## config.mk

```make
export PLATFORM = asap7
export DESIGN_NAME = counter
export DESIGN_NICKNAME = d
export VERILOG_FILES = /design/src/rtl/counter.sv
export SDC_FILE = /design/constraint.sdc
export NUM_CORES = 1
export LEC_CHECK = 0
export ABC_AREA = 1
export BUFFER_PORTS_ARGS = -buffer_cell BUFx2_ASAP7_75t_R
export CAP_MARGIN = 20
export CORE_AREA = 1 1 5.1 5.3
export CORNER = BC
export DETAILED_ROUTE_END_ITERATION = 8
export DIE_AREA = 0 0 6.1 6.3
export RECOVER_POWER = 100
export SLEW_MARGIN = 20
export SYNTH_ARGS = -nofsm -noshare
export SYNTH_HDL_FRONTEND = slang
export SYNTH_SLANG_ARGS = --single-unit
```

## constraint.sdc

```tcl
# times in ps, capacitances in fF
create_clock -name clk -period 130 [get_ports clk]
set_clock_uncertainty 10 [all_clocks]
set_input_delay 6.5 -clock clk [delete_from_list [all_inputs] [get_ports clk]]
set_output_delay 6.5 -clock clk [all_outputs]
set_load 5 [all_outputs]
```

## src/rtl/counter.sv

```systemverilog
// counter: WIDTH-bit unsigned loadable free-running up-counter.
// Per-edge priority is reset, then parallel load, then increment.
// Reset is synchronous and active-high. dout comes straight from the
// count register, so no input has a combinational path to the output.
module counter #(
   parameter int WIDTH = 4
) (
   input  logic             clk,
   input  logic             rst,
   input  logic             load,
   input  logic [WIDTH-1:0] data,
   output logic [WIDTH-1:0] dout
);

   logic [WIDTH-1:0] count_q;
   logic [WIDTH-1:0] count_d;

   // Next count: a load replaces the count; otherwise add one and wrap
   // modulo 2^WIDTH with no flag.
   always_comb begin
      count_d = count_q;
      if (load) begin
         count_d = data;
      end else begin
         count_d = count_q + WIDTH'(1);
      end
   end

   // Count register. Reset wins over load and increment.
   always_ff @(posedge clk) begin
      if (rst) begin
         count_q <= '0;
      end else begin
         count_q <= count_d;
      end
   end

   assign dout = count_q;

endmodule

```

==> results.toml <==
[placement]
finalWeightedCongestion = 0.459
hpwlAfterDp_um = 50.9
port-buffer-count = 10

[detailed_routing]
drt_first_iter_violations = 0
postRouteWirelength_um = 67
first_pass_iters = 1
post_detailed_route_count_of_antenna_violating_nets = 0
routed_wire_length_per_instance_um = 0.859
dr_total_vias = 273
drcViolationCount = 0
via_count_normalized_by_instance_count = 3.50

[clocking]
cts_tree = "built"
htree_levels = 1
clock-sinks = 4
max-clock-path-buffers = 2
clk-insertion-delay-late_ps = 25
cts-root-buf = "BUFx2"
cts_inserted_buffers = 3
path_clk_slew_ps = 7

[floorplanning]
num_rows = 15
floorplan.core_area_um2 = 16.4
chipHeight_um = 6.30
starting_utilization_of_the_core_area_pct = 19.5
design.die.area_um2 = 38.4
floorplan.die.width_um = 6.10
i_o_pins = 11

[layout]
layout_common_cells = "BUFx2, INVx1, AOI21x1"
n_fill_cell = 90
most_common_library_cell_in_the_layout_ignoring_fill_and_taps = "BUFx2"
num_antenna_cells = 0
largest_register_ffs = 4
layout-drive-gt1-share_pct = 56.3
synthToLayoutAreaGrowth_pct = 77.6
final_net_count = 57

[global_routing]
grt_pass1_vias = 291
grt_max_degree = 6
grt_util_all_layers_pct = 2.65
grt.overflow.total = 0
global_route_wire_length_before_repair_um = 116

[logic_synthesis]
synth_area_leaders = "DFFHQNx1, AOI21x1, INVx1"
post_synthesis_net_count = 33
synth-warning-count = 1
synth_largest_type_area_fraction_pct = 36.5
syn_area_um2 = 3.19
netlist-cell-type-count = 11
mean_area_per_synthesized_cell_um2 = 0.123
register_area_share_after_synthesis_pct = 36.5
synthCells = 26
synth.largest_area_cell = "DFFHQNx1"
synth-seq-cells = 4

[setup_path]
timing.critical_path.slowest_cell_delay_ps = 38
timing.critical_path.cells = "BUFx2 > NOR2x2 > NAND2x1 > AOI21x1 > AOI21x1"
timing_worst_setup_path_type = "reg -> reg"
cp.buffers_inverters = 1
critical_path.top_delay_family = "flip-flops"
startpoint_type = "register"
worst-path-max-fanout = 3
worst_r2r_end = "dout[3]"
worstPathRequired_ps = 135
regToRegStartpoint = "dout[0]"
worst_setup_ep_type = "register"
cp_data_arrival_time_ps = 126
slowest_stage = "DFFHQNx1"
reg2regPathDepth = 5
r2r_setup_slack_ps = 9
worst_path_most_repeated_cell = "AOI21x1"

[min_path]
min-delay-start = "load"
hold-path-endpoint = "dout[3]"
hold_path_class = "in -> reg"
hold_path_depth = 4

[power]
vdd_ir_drop_max_v = 0.00466
powerDensity_nw_per_um2 = 25900
power_w = 0.000147
total_leakage_power_nw = 2.68

[sta]
grt_setup_unrepaired = "false"
final_report_hold_violation_count = 0
layout_worst_path_cycle_share_pct = 93.1
slew_headroom_pct = 89.2
setup-violations-final = 0
setup_tns_ps = 0
slew_violations = 0
max_freq_ghz = 8.26
finalWorstPathRequiredPeriod_ps = 121
tightest_slew_ps = 34.4

[flow_run]
maxCapViolations = 0

[outcome]
run_status = "finished clean"
[worst max path at each step]
stage	from	end	cells after the start
2_1_floorplan	dout[0]	dout[0]	3
3_3_place_gp	dout[1]	dout[2]	3
3_5_place_dp	dout[1]	dout[2]	3
4_1_cts	dout[1]	dout[3]	5
5_1_grt	dout[0]	dout[3]	5
6_report	dout[0]	dout[3]	5
[synthesized netlist by cell type]
library cell  n
AOI21x1       5
DFFHQNx1      4
XNOR2x2       1
AO21x1        3
INVx1         7
NAND2x1       1
INVx2         1
NOR2x2        1
NAND3x1       1
XOR2x2        1
OA21x2        1
[stage by stage]
step	instances	cell area (µm²)	hold WS (ps)	util, %	setup WS, ps
after floorplan	26	3.19	-2.04	-	7.62
after global placement	66	4.80	13.3	29.2	13.9
after detailed placement	66	4.80	13.5	29.2	11.2
after CTS	77	5.60	3.94	34.1	2.41
after global routing	78	5.67	1.24	34.6	4.26
final	78	5.67	0.984	34.6	9.00
[where the power goes]
| group | switching, W | total [W] | internal, W |
|---|---|---|---|
| Clock | 0.0000192 | 0.0000496 | 0.0000304 |
| Combinational | 0.0000213 | 0.0000426 | 0.0000213 |
| Sequential | 0.00000362 | 0.0000545 | 0.0000509 |
| Total | 0.0000441 | 0.000147 | 0.000103 |
[worst reg2reg max path, stage delays in order, from the launching register on]
cell and delay (ps):
DFFHQNx1 38, BUFx2 19, NOR2x2 12, NAND2x1 14, AOI21x1 9, AOI21x1 9
[layout make-up]
cell class	count	area, µm²	share of cell area, %
well taps	30	0.875	15.4
inverters	8	0.365	6.43
flip-flops and latches	4	1.17	20.6
clock buffers	3	0.219	3.86
repair buffers	19	1.39	24.4
multi-input cells	14	1.66	29.3
[cell families after synthesis]
| group | synth area share, % |
|---|---|
| AOI/OAI and AO/OA | 29.7 |
| xor gates and xnor gates | 10.0 |
| and+or+nand+nor | 12.3 |
| buffers and inverters | 11.4 |
| DFF | 36.5 |
[what timing repair did]
item                                    4_1_cts  5_1_grt
endpoints found under the setup margin        0        2
setup buffers                                 0        1
hold endpoints to repair                      4        1
hold buffers                                  8        1
gates resized for setup                       0        0
[metal layers]
layer	GRT usage (%)	vias to the layer above	wire, µm
M1	-	124	-
M2	4.40	123	25
M3	4.31	19	27
M4	2.41	7	11
M5	2.29	0	3
M6	0	0	0
M7	0	-	0
(Power assumes the default switching activity.)
